[src/rtl/instr_fetch_queue.sv]
// Show-ahead prefetch FIFO of {instruction, PC} between Fetch and Decode.
// The head entry drives the Decode outputs; an empty queue presents a NOP bubble.
module instr_fetch_queue #(
    parameter  int WIDTH  = 32,
    parameter  int DEPTH  = 4,
    localparam int ADDR_W = $clog2(DEPTH)
) (
    input  logic              clk,
    input  logic              rst,
    input  logic              flush_i,
    input  logic              push_valid_i,
    output logic              push_ready_o,
    input  logic [WIDTH-1:0]  push_instr_i,
    input  logic [WIDTH-1:0]  push_pc_i,
    input  logic              pop_ready_i,
    output logic              pop_valid_o,
    output logic [WIDTH-1:0]  InstrD,
    output logic [WIDTH-1:0]  PCD,
    output logic [WIDTH-1:0]  PCplus4D,
    output logic [ADDR_W:0]   count_o
);

    localparam logic [WIDTH-1:0]  NOP_INSTR = WIDTH'(32'h0000_0013);
    localparam logic [ADDR_W:0]   FULL_CNT  = (ADDR_W+1)'(DEPTH);

    logic [2*WIDTH-1:0] mem [DEPTH];
    logic [ADDR_W-1:0]  wr_ptr;
    logic [ADDR_W-1:0]  rd_ptr;
    logic [ADDR_W:0]    count_r;
    logic               push_fire;
    logic               pop_fire;
    logic [2*WIDTH-1:0] head;

    // Handshake: a transfer happens on a clock edge where valid and ready are
    // both high. Ready/valid here come from registered count only, so neither
    // depends combinationally on the other side's request.
    assign push_ready_o = (count_r != FULL_CNT);
    assign pop_valid_o  = (count_r != '0);
    assign push_fire    = push_valid_i & push_ready_o;
    assign pop_fire     = pop_valid_o & pop_ready_i;
    assign count_o      = count_r;

    always_ff @(posedge clk) begin
        if (rst || flush_i) begin
            wr_ptr  <= '0;
            rd_ptr  <= '0;
            count_r <= '0;
        end else begin
            if (push_fire) wr_ptr <= wr_ptr + 1'b1;
            if (pop_fire)  rd_ptr <= rd_ptr + 1'b1;
            case ({push_fire, pop_fire})
                2'b10:   count_r <= count_r + 1'b1;
                2'b01:   count_r <= count_r - 1'b1;
                default: count_r <= count_r;
            endcase
        end
    end

    // Storage is not reset; stale contents are masked by the empty decode below.
    always_ff @(posedge clk) begin
        if (!rst && !flush_i && push_fire)
            mem[wr_ptr] <= {push_instr_i, push_pc_i};
    end

    always_comb begin
        head     = mem[rd_ptr];
        InstrD   = NOP_INSTR;
        PCD      = '0;
        PCplus4D = '0;
        if (pop_valid_o) begin
            InstrD   = head[2*WIDTH-1:WIDTH];
            PCD      = head[WIDTH-1:0];
            PCplus4D = head[WIDTH-1:0] + WIDTH'(4);
        end
    end

endmodule
[config.mk]
export PLATFORM = asap7
export DESIGN_NAME = instr_fetch_queue
export DESIGN_NICKNAME = d
export VERILOG_FILES = /design/src/rtl/instr_fetch_queue.sv
export SDC_FILE = /design/constraint.sdc
export NUM_CORES = 1
export LEC_CHECK = 0
export BUFFER_PORTS_ARGS = -buffer_cell BUFx2_ASAP7_75t_R
export CELL_PAD_IN_SITES_DETAIL_PLACEMENT = 1
export CELL_PAD_IN_SITES_GLOBAL_PLACEMENT = 2
export CORE_MARGIN = 2
export CORE_UTILIZATION = 38
export CORNER = TC
export DETAILED_ROUTE_END_ITERATION = 6
export PLACE_DENSITY = 0.82
export SLEW_MARGIN = 25
export SYNTH_ARGS = -nofsm -noshare
export SYNTH_HDL_FRONTEND = slang
export SYNTH_SLANG_ARGS = --single-unit
[constraint.sdc]
# times in ps, capacitances in fF
create_clock -name clk -period 490 [get_ports clk]
set_input_delay 73.5 -clock clk [delete_from_list [all_inputs] [get_ports clk]]
set_output_delay 73.5 -clock clk [all_outputs]
set_load 0.5 [all_outputs]
==> summary.md, run 1 <==
| Metric | Value |
|---|---|
| Endpoint required time on the critical path | `417 ps` |
| Deepest level of the CTS H-tree | `1` |
| Synth Flop Type | `DFFHQNx1_ASAP7_75t_R` |
| Netlist Area Pre-Place | `187 um^2` |
| Initial Util | `0.387` |
| Worst-case clock buffer depth | `3` |
| Routed wire length | `4.17 mm` |
| Skew-Pair Late Insertion Delay | `85 ps` |
| Average via count per standard cell | `6.98` |
| Slowest cell delay on critical path | `83 ps` |
| Footprint of the multi-input gates | `95.8 um^2` |
| Final Worst Setup Slack | `-49.8 ps` |
| Die footprint | `686 um^2` |
| Worst r2r src | `count_o[0]` |
| VDD IR-drop max | `3340 uV` |
| Die width | `26.2 um` |
| Endpoint of the worst hold path | `mem[0][45]` |
| Max FO, Critical Path | `24` |
| Most frequently used cell type in the post-synthesis netlist | `AO21x1_ASAP7_75t_R` |
| Number of synthesized register bits | `265` |
| Mean instance size in the synthesized netlist | `0.124 um^2` |
| TritonCTS clock tree | `done` |
| Max-slew headroom at the worst pin | `0.323` |
| Half-perimeter wire length after placement | `2.81 mm` |
| Via total after detailed routing | `12.6k` |
| Register-to-register setup slack | `110 ps` |
| Max Cap Violations | `0` |
| Critical Path End Type | `output pin` |
| Footprint of the flip-flops and latches | `77.3 um^2` |
| Register clock-pin slew on the reported worst setup and hold paths | `19 ps` |
| Maximum number of pins on one net before global-route repair | `71` |
| First-pass GRT wire length | `6.47 mm` |
| Number of sinks handled by clock tree synthesis | `265` |
| Total Nets Final | `1700` |
| Reported leakage power | `200 nW` |
| Share of synthesized flip-flops with an asynchronous set or reset | `0` |
| Post-layout power | `0.00179 W` |
| Detailed-router iteration count before antenna repair | `4` |
| Cell count of the worst reg-to-reg path | `8` |
| Outcome | `finished with violations` |
| Capture point of the worst reg-to-reg path | `mem[3][36]` |
| Finished Layout Cells | `1803` |
| CP max stage cell | `DFFHQNx3_ASAP7_75t_R` |
| Share of post-route cells with drive strength above 1 | `0.323` |
| Synth area leaders | `DFFHQNx1_ASAP7_75t_R 41%, AO21x1_ASAP7_75t_R 13%, NOR2x1_ASAP7_75t_R 12%` |
| Hold_buf cts | `0` |
| Combinational family with the most area after synthesis | `compound AO/OA/AOI/OAI gates` |
| Area share of the leading cell type in the synthesized netlist | `0.413` |
| Type of the most critical hold path | `input pin to register` |
| Sequential fraction of the synthesis area | `0.413` |
| Fin crit period | `540 ps` |
| Synthesized-area fraction occupied by ao, oa, aoi and oai cells | `0.253` |
| Post-detailed-route DRC marker count | `0` |
| Overall die height | `26.2 um` |
| Endpoint arrival time on the critical path | `466 ps` |
| Top cells by count, synth | `277 x AO21x1_ASAP7_75t_R, 265 x DFFHQNx1_ASAP7_75t_R, 263 x NOR2x1_ASAP7_75t_R` |
| Final period utilization | `1.10` |
| Chain of cells forming the critical path | `BUFx12f > NAND2x1 > OA211x2 > OA222x2 > AND4x2 > BUFx6f > AND4x2 > AO21x1 > AND3x1 > BUFx3` |
| Ratio of total power to cell area | `8500 nW/um^2` |
| Yosys warning count | `1` |
| GPL Wtd Cong | `0.527` |
| Finish-stage setup viols | `24` |
| Top achievable clock speed | `1850 MHz` |
| Hold path cells | `2` |
| CP Launch Type | `register` |
| Number of global-route vias before repair | `12.3k` |
| Net count after synthesis | `1575` |
| Library cell appearing most often on the critical path | `AND4x2_ASAP7_75t_R` |
| Simple-gate share of the synthesized area | `0.246` |
| Clock root cell | `BUFx8_ASAP7_75t_R` |
| Filler cells | `3030` |
| Average wire per standard cell | `2.32 um` |
| Fin. max-slew vios | `0` |
| Antenna fix cells | `0` |
| Share of the synthesized netlist area taken by xor and xnor gates | `0.00942` |
| Hold path startpoint | `push_instr_i[13]` |
| Overall track demand over capacity in global routing | `0.0720` |
| Setup repair after global routing missed its margin | `true` |
| Residual overflow from global routing | `0` |
| Count of placed standard cells including taps | `1757` |
| Drt first-iter violations | `265` |
| Number of standard-cell rows in the floorplan | `81` |
| Area Growth Syn to Fin | `12.4%` |
| Worst-Margin Slew | `217 ps` |
| Final Skew | `8.17 ps` |
| TritonCTS Buffers | `16` |
| Count of unique library cells instantiated by Yosys | `33` |
| Buffers on Ports | `169` |
| Post-Synthesis Cells | `1506` |
| Top Ports | `170` |
| Area of the core | `484 um^2` |
| Post-detailed-route count of antenna-violating nets | `0` |
| Number of hold violations in the final report | `0` |
| Worst setup path class | `register to output pin` |
| Library cell with the largest summed area after synthesis | `DFFHQNx1_ASAP7_75t_R` |
| Post-synthesis adder-cell area fraction | `0` |
| Failing checks | `setup timing` |
per-layer routing:
metal | GRT usage | routed length [um] | vias to the layer above
M5 | 0.0210 | 183 | 0
M3 | 0.145 | 1930 | 365
M2 | 0.161 | 1740 | 6895
M6 | 0 | 0 | 0
M1 | - | - | 5207
M7 | 0 | 0 | -
M4 | 0.0240 | 320 | 114
through the flow:
stage          cell area [um^2]  hold slack (ps)  setup TNS, ps   util  worst slack, ps
3_3_place_gp                199             68.6              0  0.412             24.3
2_1_floorplan               187             66.2              0      -             74.4
6_report                    211             11.8           -886  0.435            -49.8
3_5_place_dp                199             70.0              0  0.412             20.4
4_1_cts                     209             8.03           -982  0.431            -51.7
5_1_grt                     211             6.83          -1176  0.435            -60.8
cells by family (layout without fill, tap and decap cells):
kind of cell	after synthesis	count (layout)
and+or+nand+nor	518	518
AOI/OAI and AO/OA	469	469
DFF	265	265
buffers and inverters	243	378
xor gates and xnor gates	11	11
registers in the layout, summed over array words and instances (netlist names), named ones only:
signal	flops
mem	256
count_o	3
rd_ptr	2
wr_ptr	2
power by group:
group | internal, W | total [W] | switching (W)
combinational | 0.000242 | 0.000401 | 0.000159
sequential | 0.000808 | 0.000890 | 0.0000818
clock | 0.000275 | 0.000498 | 0.000223
final cells by class:
class                           count  share of cell area
Timing Repair Buffer              223              0.0972
Multi-Input combinational cell    998               0.455
Tap cell                          162              0.0224
Clock buffer                       27              0.0310
Sequential cell                   265               0.367
Inverter                          127              0.0267
Clock inverter                      1            0.000346
worst max-delay path, delay by kind of cell (launching register included):
kind / cells / cell delay [ps]
buf+inv: 3 / 71
flops: 1 / 83
compound gates: 3 / 92
simple gates: 4 / 126
how the worst max path moves through the flow:
stage	from	endpoint	depth (start not counted)
2_1_floorplan	register	PCplus4D[26]	11
3_3_place_gp	register	PCplus4D[29]	10
3_5_place_dp	register	PCplus4D[29]	10
4_1_cts	register	PCplus4D[29]	11
5_1_grt	register	PCplus4D[29]	10
6_report	register	PCplus4D[29]	10
cell usage in the layout (no fill, tap or decap), types with 3 or more instances in the layout:
| cell | n |
|---|---|
| XNOR2x2_ASAP7_75t_R | 6 |
| OR3x1_ASAP7_75t_R | 8 |
| AND4x1_ASAP7_75t_R | 6 |
| AND3x4_ASAP7_75t_R | 3 |
| DFFHQNx1_ASAP7_75t_R | 263 |
| AOI21x1_ASAP7_75t_R | 6 |
| OAI21x1_ASAP7_75t_R | 16 |
| INVx1_ASAP7_75t_R | 124 |
| AND3x1_ASAP7_75t_R | 14 |
| XOR2x2_ASAP7_75t_R | 5 |
| OR2x2_ASAP7_75t_R | 32 |
| AND2x2_ASAP7_75t_R | 52 |
| BUFx2_ASAP7_75t_R | 152 |
| BUFx3_ASAP7_75t_R | 42 |
| AO211x2_ASAP7_75t_R | 4 |
| AO21x1_ASAP7_75t_R | 274 |
| OA21x2_ASAP7_75t_R | 35 |
| BUFx8_ASAP7_75t_R | 4 |
| BUFx4f_ASAP7_75t_R | 3 |
| OA211x2_ASAP7_75t_R | 116 |
| BUFx6f_ASAP7_75t_R | 20 |
| NOR3x1_ASAP7_75t_R | 3 |
| NAND3x1_ASAP7_75t_R | 3 |
| NOR2x1_ASAP7_75t_R | 263 |
| BUFx10_ASAP7_75t_R | 6 |
| BUFx12f_ASAP7_75t_R | 4 |
| AOI211x1_ASAP7_75t_R | 4 |
| AND4x2_ASAP7_75t_R | 4 |
| NAND2x1_ASAP7_75t_R | 121 |
| OA222x2_ASAP7_75t_R | 4 |
| BUFx16f_ASAP7_75t_R | 17 |
| AND3x2_ASAP7_75t_R | 3 |
| AO21x2_ASAP7_75t_R | 3 |
repair_timing:
action,in CTS,in global routing
gates resized for setup,45,13
setup endpoints to repair,26,26
setup buffers,8,5
cloned,1,1
pin swaps,14,2
(Power assumes the default switching activity.)
==> run 2: changes to the inputs <==
REMOVE_ABC_BUFFERS = 1   (was default)
==> run 2 against run 1 <==
The flow still finishes with violations (setup timing); setup slack lost 2.6 ps; final cell count grew 0.17%; worst hold slack gained 0.32 ps; cell area grew 0.25%; clock power grew 4.0%; first-iteration DRC count grew 1.5%; sequential share of layout area shrank 0.091 points; count of clock-buffer cells in the layout shrank 2; critical endpoint unchanged.
==> summary.md, run 2 (synthesis gave the netlist of run 1 again) <==
| Metric | Value |
|---|---|
| Outcome | `finished with violations` |
| Failing checks | `setup timing` |
| Post-detailed-route count of antenna-violating nets | `0 (unchanged)` |
| Detailed-router iteration count before antenna repair | `4 (unchanged)` |
| Type of the most critical hold path | `input pin to register` |
| Post-detailed-route DRC marker count | `0 (unchanged)` |
| Routed wire length | `4.39 mm (+5.2%)` |
| Wire length on M3 | `2.04 mm (+5.7%)` |
| Final core utilization | `0.436 (+0.00108)` |
| Average via count per standard cell | `7.12 (+2.1%)` |
| Top achievable clock speed | `1840 MHz (-0.48%)` |
| First-pass GRT wire length | `6.63 mm (+2.5%)` |
| Worst-case clock buffer depth | `3 (unchanged)` |
| Detailed-routing wirelength on M2 | `1.84 mm (+5.5%)` |
| Hold_buf cts | `0 (unchanged)` |
| Endpoint arrival time on the critical path | `469 ps (+3 ps)` |
| Most common library cell in the layout ignoring fill and taps | `AO21x1_ASAP7_75t_R` |
| Critical Path End Type | `output pin` |
| Net Sw Frac | `0.263 (+0.00411)` |
| WL M4 | `334 um (+4.4%)` |
| Worst setup path class | `register to output pin` |
| Skew-Pair Late Insertion Delay | `86 ps (about the same)` |
| Top Ports | `170 (unchanged)` |
| Finish-stage setup viols | `22 (-8.3%)` |
| Leading cell types in the layout, fill and taps excluded | `274 x AO21x1_ASAP7_75t_R, 263 x NOR2x1_ASAP7_75t_R, 263 x DFFHQNx1_ASAP7_75t_R, 161 x BUFx2_ASAP7_75t_R, 124 x INVx1_ASAP7_75t_R` |
| Overall die height | `26.2 um (unchanged)` |
| Deepest level of the CTS H-tree | `1 (unchanged)` |
| Average wire per standard cell | `2.43 um (+5.1%)` |
| Proportion of power drawn by the clock network | `0.286 (+0.008)` |
| Share of total power in sequential cells | `0.492 (-0.006)` |
| Overall track demand over capacity in global routing | `0.0747 (+0.00267)` |
| Residual overflow from global routing | `0 (unchanged)` |
| Register with the most flip-flops | `mem` |
| Final Worst Setup Slack | `-52.4 ps (-2.58 ps)` |
| Area of the core | `484 um^2 (unchanged)` |
| Fin. max-slew vios | `0 (unchanged)` |
| Worst-Margin Slew | `221 ps (+4.56 ps)` |
| Max reg flops | `256 (unchanged)` |
| Half-perimeter wire length after placement | `2.88 mm (+2.5%)` |
| Register clock-pin slew on the reported worst setup and hold paths | `19 ps (about the same)` |
| Global-route M2 utilization | `0.170 (+0.00887)` |
| CP Launch Type | `register` |
| GR M3 Demand/Resource | `0.151 (+0.00599)` |
| Number of global-route vias before repair | `12.3k (-0.073%)` |
| Reported leakage power | `199 nW (-0.20%)` |
| Clock root cell | `BUFx8_ASAP7_75t_R` |
| Ratio of total power to cell area | `8590 nW/um^2 (+1.1%)` |
| Buffers on Ports | `169 (unchanged)` |
| Final period utilization | `1.11 (+0.00527)` |
| Final Skew | `8.08 ps (-0.0855 ps)` |
| Share of post-route cells with drive strength above 1 | `0.326 (+0.00306)` |
| Max Cap Violations | `0 (unchanged)` |
| Initial Util | `0.387 (unchanged)` |
| Via total after detailed routing | `12.9k (+2.2%)` |
| Number of hold violations in the final report | `0 (unchanged)` |
| Total Nets Final | `1703 (+0.18%)` |
| Maximum number of pins on one net before global-route repair | `91 (+28%)` |
| Number of standard-cell rows in the floorplan | `81 (unchanged)` |
| Number of sinks handled by clock tree synthesis | `265 (unchanged)` |
| Setup repair after global routing missed its margin | `true` |
| Busiest layer in global routing | `M2` |
| M4 track demand over resource in global routing | `0.0245 (+0.000453)` |
| Max FO, Critical Path | `6 (-75%)` |
| TritonCTS Buffers | `17 (+1)` |
| TritonCTS clock tree | `done` |
| Drt first-iter violations | `269 (+1.5%)` |
| VDD IR-drop max | `3330 uV (-0.32%)` |
| Post-layout power | `0.00181 W (+1.3%)` |
| Die width | `26.2 um (unchanged)` |
| Fin crit period | `542 ps (+2.58 ps)` |
| Max-slew headroom at the worst pin | `0.309 (-0.0142)` |
| Antenna fix cells | `0 (unchanged)` |
| Combinational Power Share | `0.223 (about the same)` |
| Die footprint | `686 um^2 (unchanged)` |
| Sw power | `0.000477 W (+2.9%)` |
| Area Growth Syn to Fin | `12.7%` |
| Setup WS pre-CTS | `10.7 ps (-9.78 ps)` |
| Endpoint required time on the critical path | `417 ps (about the same)` |
| GPL Wtd Cong | `0.546 (+3.6%)` |
| Cell internal power dissipation | `0.00134 W (+0.77%)` |
run 2: cell types whose count changed in the layout (fill, tap and decap cells not counted), sizes merged:
| cell | previous run | this run |
|---|---|---|
| CKINVDC | 0 | 1 |
| INV | 128 | 130 |
run 2: final timing paths:
kind | from | endpoint | slack (ps) | cells past startpoint
worst max-delay path | register | PCplus4D[29] | -52 | 11
worst min register to register | rd_ptr[1] | register | 67 | 2
worst min-delay path | push_pc_i[23] | mem[2][23] | 12 | 2
worst max register to register | count_o[0] | mem[1][61] | 95 | 8
run 2: timing repair:
action                                  in CTS  in global routing
resized for setup                           39                 23
endpoints found under the setup margin      41                 41
cloned                                       4                  2
hold endpoints to repair                     0                  0
setup buffers                                9                  8
pin swaps                                   10                 10
run 2: per-layer routing:
layer | vias up | part of all wire
M1 | 5213 | -
M2 | 7091 | 0.42
M3 | 439 | 0.46
M4 | 119 | 0.076
M5 | 0 | 0.041
M6 | 0 | 0
M7 | - | 0
run 2: critical path, stage by stage, from the launching register on:
cell and delay (ps):
DFFHQNx3_ASAP7_75t_R 75, BUFx6f_ASAP7_75t_R 27, BUFx10_ASAP7_75t_R 25, NAND2x1_ASAP7_75t_R 10
OA211x2_ASAP7_75t_R 29, OA222x2_ASAP7_75t_R 37, AND4x2_ASAP7_75t_R 46, BUFx6f_ASAP7_75t_R 24
AND4x2_ASAP7_75t_R 41, AO21x1_ASAP7_75t_R 21, AND3x1_ASAP7_75t_R 25, BUFx3_ASAP7_75t_R 18
run 2: power by group through the flow:
stage | sequential (W) | combinational [W] | clock, W
after global placement | 0.000910 | 0.000394 | 0
after CTS | 0.000892 | 0.000402 | 0.000528
after detailed placement | 0.000911 | 0.000398 | 0
after global routing | 0.000897 | 0.000428 | 0.000546
after floorplan | 0.000904 | 0.000329 | 0
final | 0.000891 | 0.000404 | 0.000518
run 2: stage by stage:
stage / hold WS (ps) / instances / area (um^2) / setup TNS [ps]
2_1_floorplan: 66.2 / 1390 / 178 / -121415
3_3_place_gp: 67.7 / 1754 / 199 / 0
3_5_place_dp: 68.0 / 1754 / 199 / 0
4_1_cts: 8.66 / 1796 / 209 / -1044
5_1_grt: 8.12 / 1806 / 211 / -1339
6_report: 12.1 / 1806 / 211 / -1020
run 2: cell type report:
class | instances | area (um^2)
fill | 3100 | 273
sequential | 265 | 77.3
inverter | 127 | 5.61
clock buffer | 25 | 6.50
timing repair buffer | 225 | 20.2
multi-input combinational | 998 | 96.0
tap | 162 | 4.72
clock inverter | 4 | 0.671
==> run 3: changes to the inputs <==
ABC_AREA = 1   (was default)
CORE_UTILIZATION = 39   (was 38)
PLACE_DENSITY = 0.83   (was 0.82)
==> run 3 against run 2 <==
The run still ends with setup timing unresolved; sequential share of layout area down 1.1 points; critical path type unchanged; wire length rose by 5.1%; global-route usage rose by 0.42 points; count of clock-buffer cells in the layout up 1; largest power group unchanged; non-clock buffer count increased by 35; worst hold slack better by 0.55 ps; largest cell class unchanged; register-to-register slack better by 37 ps; maximum frequency up 4.1%; area after synthesis grew 2.0%; synthesized cell count shrank 0.80%; total power fell by 1.9%.
==> summary.md, run 3 <==
| Metric | Value |
|---|---|
| Number of standard-cell rows in the floorplan | `81 (unchanged)` |
| CP max stage cell | `DFFHQNx3_ASAP7_75t_R` |
| Leading cell types in the layout, fill and taps excluded | `395 x NOR2x1_ASAP7_75t_R, 387 x AO21x1_ASAP7_75t_R, 263 x DFFHQNx1_ASAP7_75t_R, 165 x BUFx2_ASAP7_75t_R, 75 x OAI21x1_ASAP7_75t_R` |
| Number of global-route vias before repair | `12.6k (+3.1%)` |
| Top Ports | `170 (unchanged)` |
| Sequential fraction of the synthesis area | `0.405 (-0.00800)` |
| Max Cap Violations | `0 (unchanged)` |
| Worst r2r src | `count_o[0]` |
| Library cell with the largest summed area after synthesis | `DFFHQNx1_ASAP7_75t_R` |
| TritonCTS Buffers | `17 (unchanged)` |
| Top cells by count, synth | `404 x NOR2x1_ASAP7_75t_R, 387 x AO21x1_ASAP7_75t_R, 265 x DFFHQNx1_ASAP7_75t_R` |
| Endpoint of the worst hold path | `mem[1][57]` |
| Capture point of the worst reg-to-reg path | `mem[3][15]` |
| Die width | `26.1 um (-0.27%)` |
| Chain of cells forming the critical path | `BUFx12f > CKINVDCx16 > NOR2x1 > OAI22x1 > BUFx6f > NOR2x2 > NAND2x1 > NOR2x1 > NAND2x2 > INVx2 > AOI21x1 > NOR2x1 > BUFx2` |
| Worst-Margin Slew | `196 ps (-25.5 ps)` |
| Total buffers and inverters traversed by the critical path | `5 (+1)` |
| Die footprint | `683 um^2 (-0.54%)` |
| CP Launch Type | `register` |
| Cell count of the worst reg-to-reg path | `8 (unchanged)` |
| Detailed-router iteration count before antenna repair | `4 (unchanged)` |
| Cell family with most CP delay | `buffers and inverters` |
| Area Growth Syn to Fin | `14.0%` |
| Finished Layout Cells | `1838 (+1.8%)` |
| TritonCTS clock tree | `done` |
| Post-detailed-route DRC marker count | `0 (unchanged)` |
| Synth area leaders | `DFFHQNx1_ASAP7_75t_R 40%, NOR2x1_ASAP7_75t_R 19%, AO21x1_ASAP7_75t_R 18%` |
| Clock root cell | `BUFx8_ASAP7_75t_R` |
| Summed negative setup slack over all endpoints | `-499 ps (+520 ps)` |
| Final period utilization | `1.06 (-0.0437)` |
| Area of the core | `482 um^2 (-0.49%)` |
| Maximum number of pins on one net before global-route repair | `77 (-15%)` |
| Final Skew | `9.04 ps (+0.956 ps)` |
| Post-detailed-route count of antenna-violating nets | `0 (unchanged)` |
| Half-perimeter wire length after placement | `2.96 mm (+2.9%)` |
| Endpoint arrival time on the critical path | `447 ps (-21 ps)` |
| Failing checks | `setup timing` |
| Count of unique library cells instantiated by Yosys | `24 (-27%)` |
| GPL Wtd Cong | `0.550 (+0.64%)` |
| Number of synthesized register bits | `265 (unchanged)` |
| VDD IR-drop max | `3120 uV (-6.1%)` |
| Finished layout cell area | `218 um^2 (+3.2%)` |
| Post-Synthesis Cells | `1494 (-0.80%)` |
| Register clock-pin slew on the reported worst setup and hold paths | `18 ps (about the same)` |
| Outcome | `finished with violations` |
| Average wire per standard cell | `2.51 um (+3.3%)` |
| Max FO, Critical Path | `15 (+9)` |
| Number of hold violations in the final report | `0 (unchanged)` |
| Drt first-iter violations | `234 (-13%)` |
| Hold path startpoint | `push_instr_i[25]` |
| Average via count per standard cell | `7.16 (+0.49%)` |
| Slowest cell delay on critical path | `78 ps (+3 ps)` |
| Type of the most critical hold path | `input pin to register` |
| Initial Util | `0.396 (+0.00958)` |
| First-pass GRT wire length | `7.00 mm (+5.6%)` |
| Routed wire length | `4.62 mm (+5.1%)` |
| Mean instance size in the synthesized netlist | `0.128 um^2 (+2.8%)` |
| Fin. max-slew vios | `0 (unchanged)` |
| Library cell appearing most often on the critical path | `NOR2x1_ASAP7_75t_R` |
| Hold path cells | `2 (unchanged)` |
| Skew-Pair Late Insertion Delay | `86 ps (about the same)` |
| Worst setup path class | `register to output pin` |
| Ratio of total power to cell area | `8160 nW/um^2 (-4.9%)` |
| Top achievable clock speed | `1920 MHz (+4.1%)` |
| Deepest level of the CTS H-tree | `1 (unchanged)` |
| Max reg flops | `256 (unchanged)` |
| Setup WS pre-CTS | `18.9 ps (+8.28 ps)` |
| Setup repair after global routing missed its margin | `true` |
| Endpoint required time on the critical path | `417 ps (about the same)` |
| Max-slew headroom at the worst pin | `0.388 (+0.0796)` |
| Number of sinks handled by clock tree synthesis | `265 (unchanged)` |
| Synth Flop Type | `DFFHQNx1_ASAP7_75t_R` |
| Critical Path End Type | `output pin` |
| Via total after detailed routing | `13.2k (+2.3%)` |
| Hold slack final | `12.6 ps (+0.548 ps)` |
| Share of post-route cells with drive strength above 1 | `0.221 (-0.105)` |
| Area after DPL | `201 um^2 (+0.92%)` |
| Hold_buf cts | `0 (unchanged)` |
| Buffers on Ports | `169 (unchanged)` |
| Overall track demand over capacity in global routing | `0.0789 (+0.00422)` |
| Most frequently used cell type in the post-synthesis netlist | `NOR2x1_ASAP7_75t_R` |
| Share of synthesized flip-flops with an asynchronous set or reset | `0 (unchanged)` |
| Count of placed standard cells including taps | `1736 (-1.0%)` |
| Area share of the leading cell type in the synthesized netlist | `0.405 (-0.00800)` |
| Most common library cell in the layout ignoring fill and taps | `NOR2x1_ASAP7_75t_R` |
| Register with the most flip-flops | `mem` |
| Final Worst Setup Slack | `-31.0 ps (+21.4 ps)` |
| Yosys warning count | `1 (unchanged)` |
| Antenna fix cells | `0 (unchanged)` |
| Finish-stage setup viols | `26 (+18%)` |
| Fin crit period | `521 ps (-21.4 ps)` |
| Total Nets Final | `1737 (+2.0%)` |
| Residual overflow from global routing | `0 (unchanged)` |
| Netlist Area Pre-Place | `191 um^2 (+2.0%)` |
| Register-to-register setup slack | `132 ps (+37 ps)` |
| Overall die height | `26.1 um (-0.27%)` |
| Worst-case clock buffer depth | `3 (unchanged)` |
| Reported leakage power | `202 nW (+1.3%)` |
## run 3: cell types whose count changed after synthesis, sizes merged, moves of 48 or more
cell   previous run  this run
NOR2            263       413
OA211           116         0
AO21            277       387
INV             127        46
NAND2           123        64
OAI21            16        75
AOI21             6        54
## run 3: routing by layer
metal / vias up / wire length [um] / GRT usage
M5: 0 / 140 / 0.0170
M7: - / 0 / 0
M6: 0 / 0 / 0
M1: 5296 / - / -
M4: 111 / 412 / 0.0243
M2: 7219 / 1930 / 0.188
M3: 528 / 2130 / 0.155
## run 3: logic make-up after synthesis
kind of cell | after synthesis | synth area share
flops | 265 | 0.405
compound gates | 567 | 0.290
buf+inv | 156 | 0.0660
simple gates | 506 | 0.239
## run 3: worst max path at each step
stage	cells past startpoint	slack [ps]	end	from
4_1_cts	13	-30	PCplus4D[21]	register
6_report	13	-31	PCplus4D[21]	register
3_5_place_dp	11	19	PCplus4D[21]	register
3_3_place_gp	11	25	PCplus4D[21]	register
5_1_grt	13	-48	PCplus4D[21]	register
2_1_floorplan	9	-446	PCplus4D[9]	register
## run 3: what timing repair did
action                     CTS  global route
hold endpoints to repair     0             0
pin swaps                   41            31
cloned                       5             4
gates resized for setup     47            16
setup endpoints to repair   27            28
setup buffers               46            20
## run 3: report_power, final
| part | internal (W) | total, W | leakage (nW) | switching [W] |
|---|---|---|---|---|
| sequential | 0.000797 | 0.000871 | 59.1 | 0.0000736 |
| clock | 0.000267 | 0.000494 | 9.79 | 0.000227 |
| combinational | 0.000221 | 0.000412 | 133 | 0.000191 |
| total | 0.00128 | 0.00178 | 202 | 0.000492 |
## run 3: stage by stage
stage | total power (W) | utilization
final | 0.00178 | 0.452
after global routing | 0.00183 | 0.452
after CTS | 0.00178 | 0.445
after detailed placement | 0.00126 | 0.416
after global placement | 0.00126 | 0.416
after floorplan | 0.00120 | -
## run 3: final cells by class
type / instances / area [um^2]
Inverter: 46 / 2.64
Sequential cell: 265 / 77.3
Clock buffer: 26 / 6.30
Timing Repair Buffer: 260 / 23.4
Clock inverter: 1 / 0.321
Fill cell: 3044 / 264
Multi-Input combinational cell: 1073 / 102
Tap cell: 162 / 4.72
Timing Repair inverter: 5 / 0.977
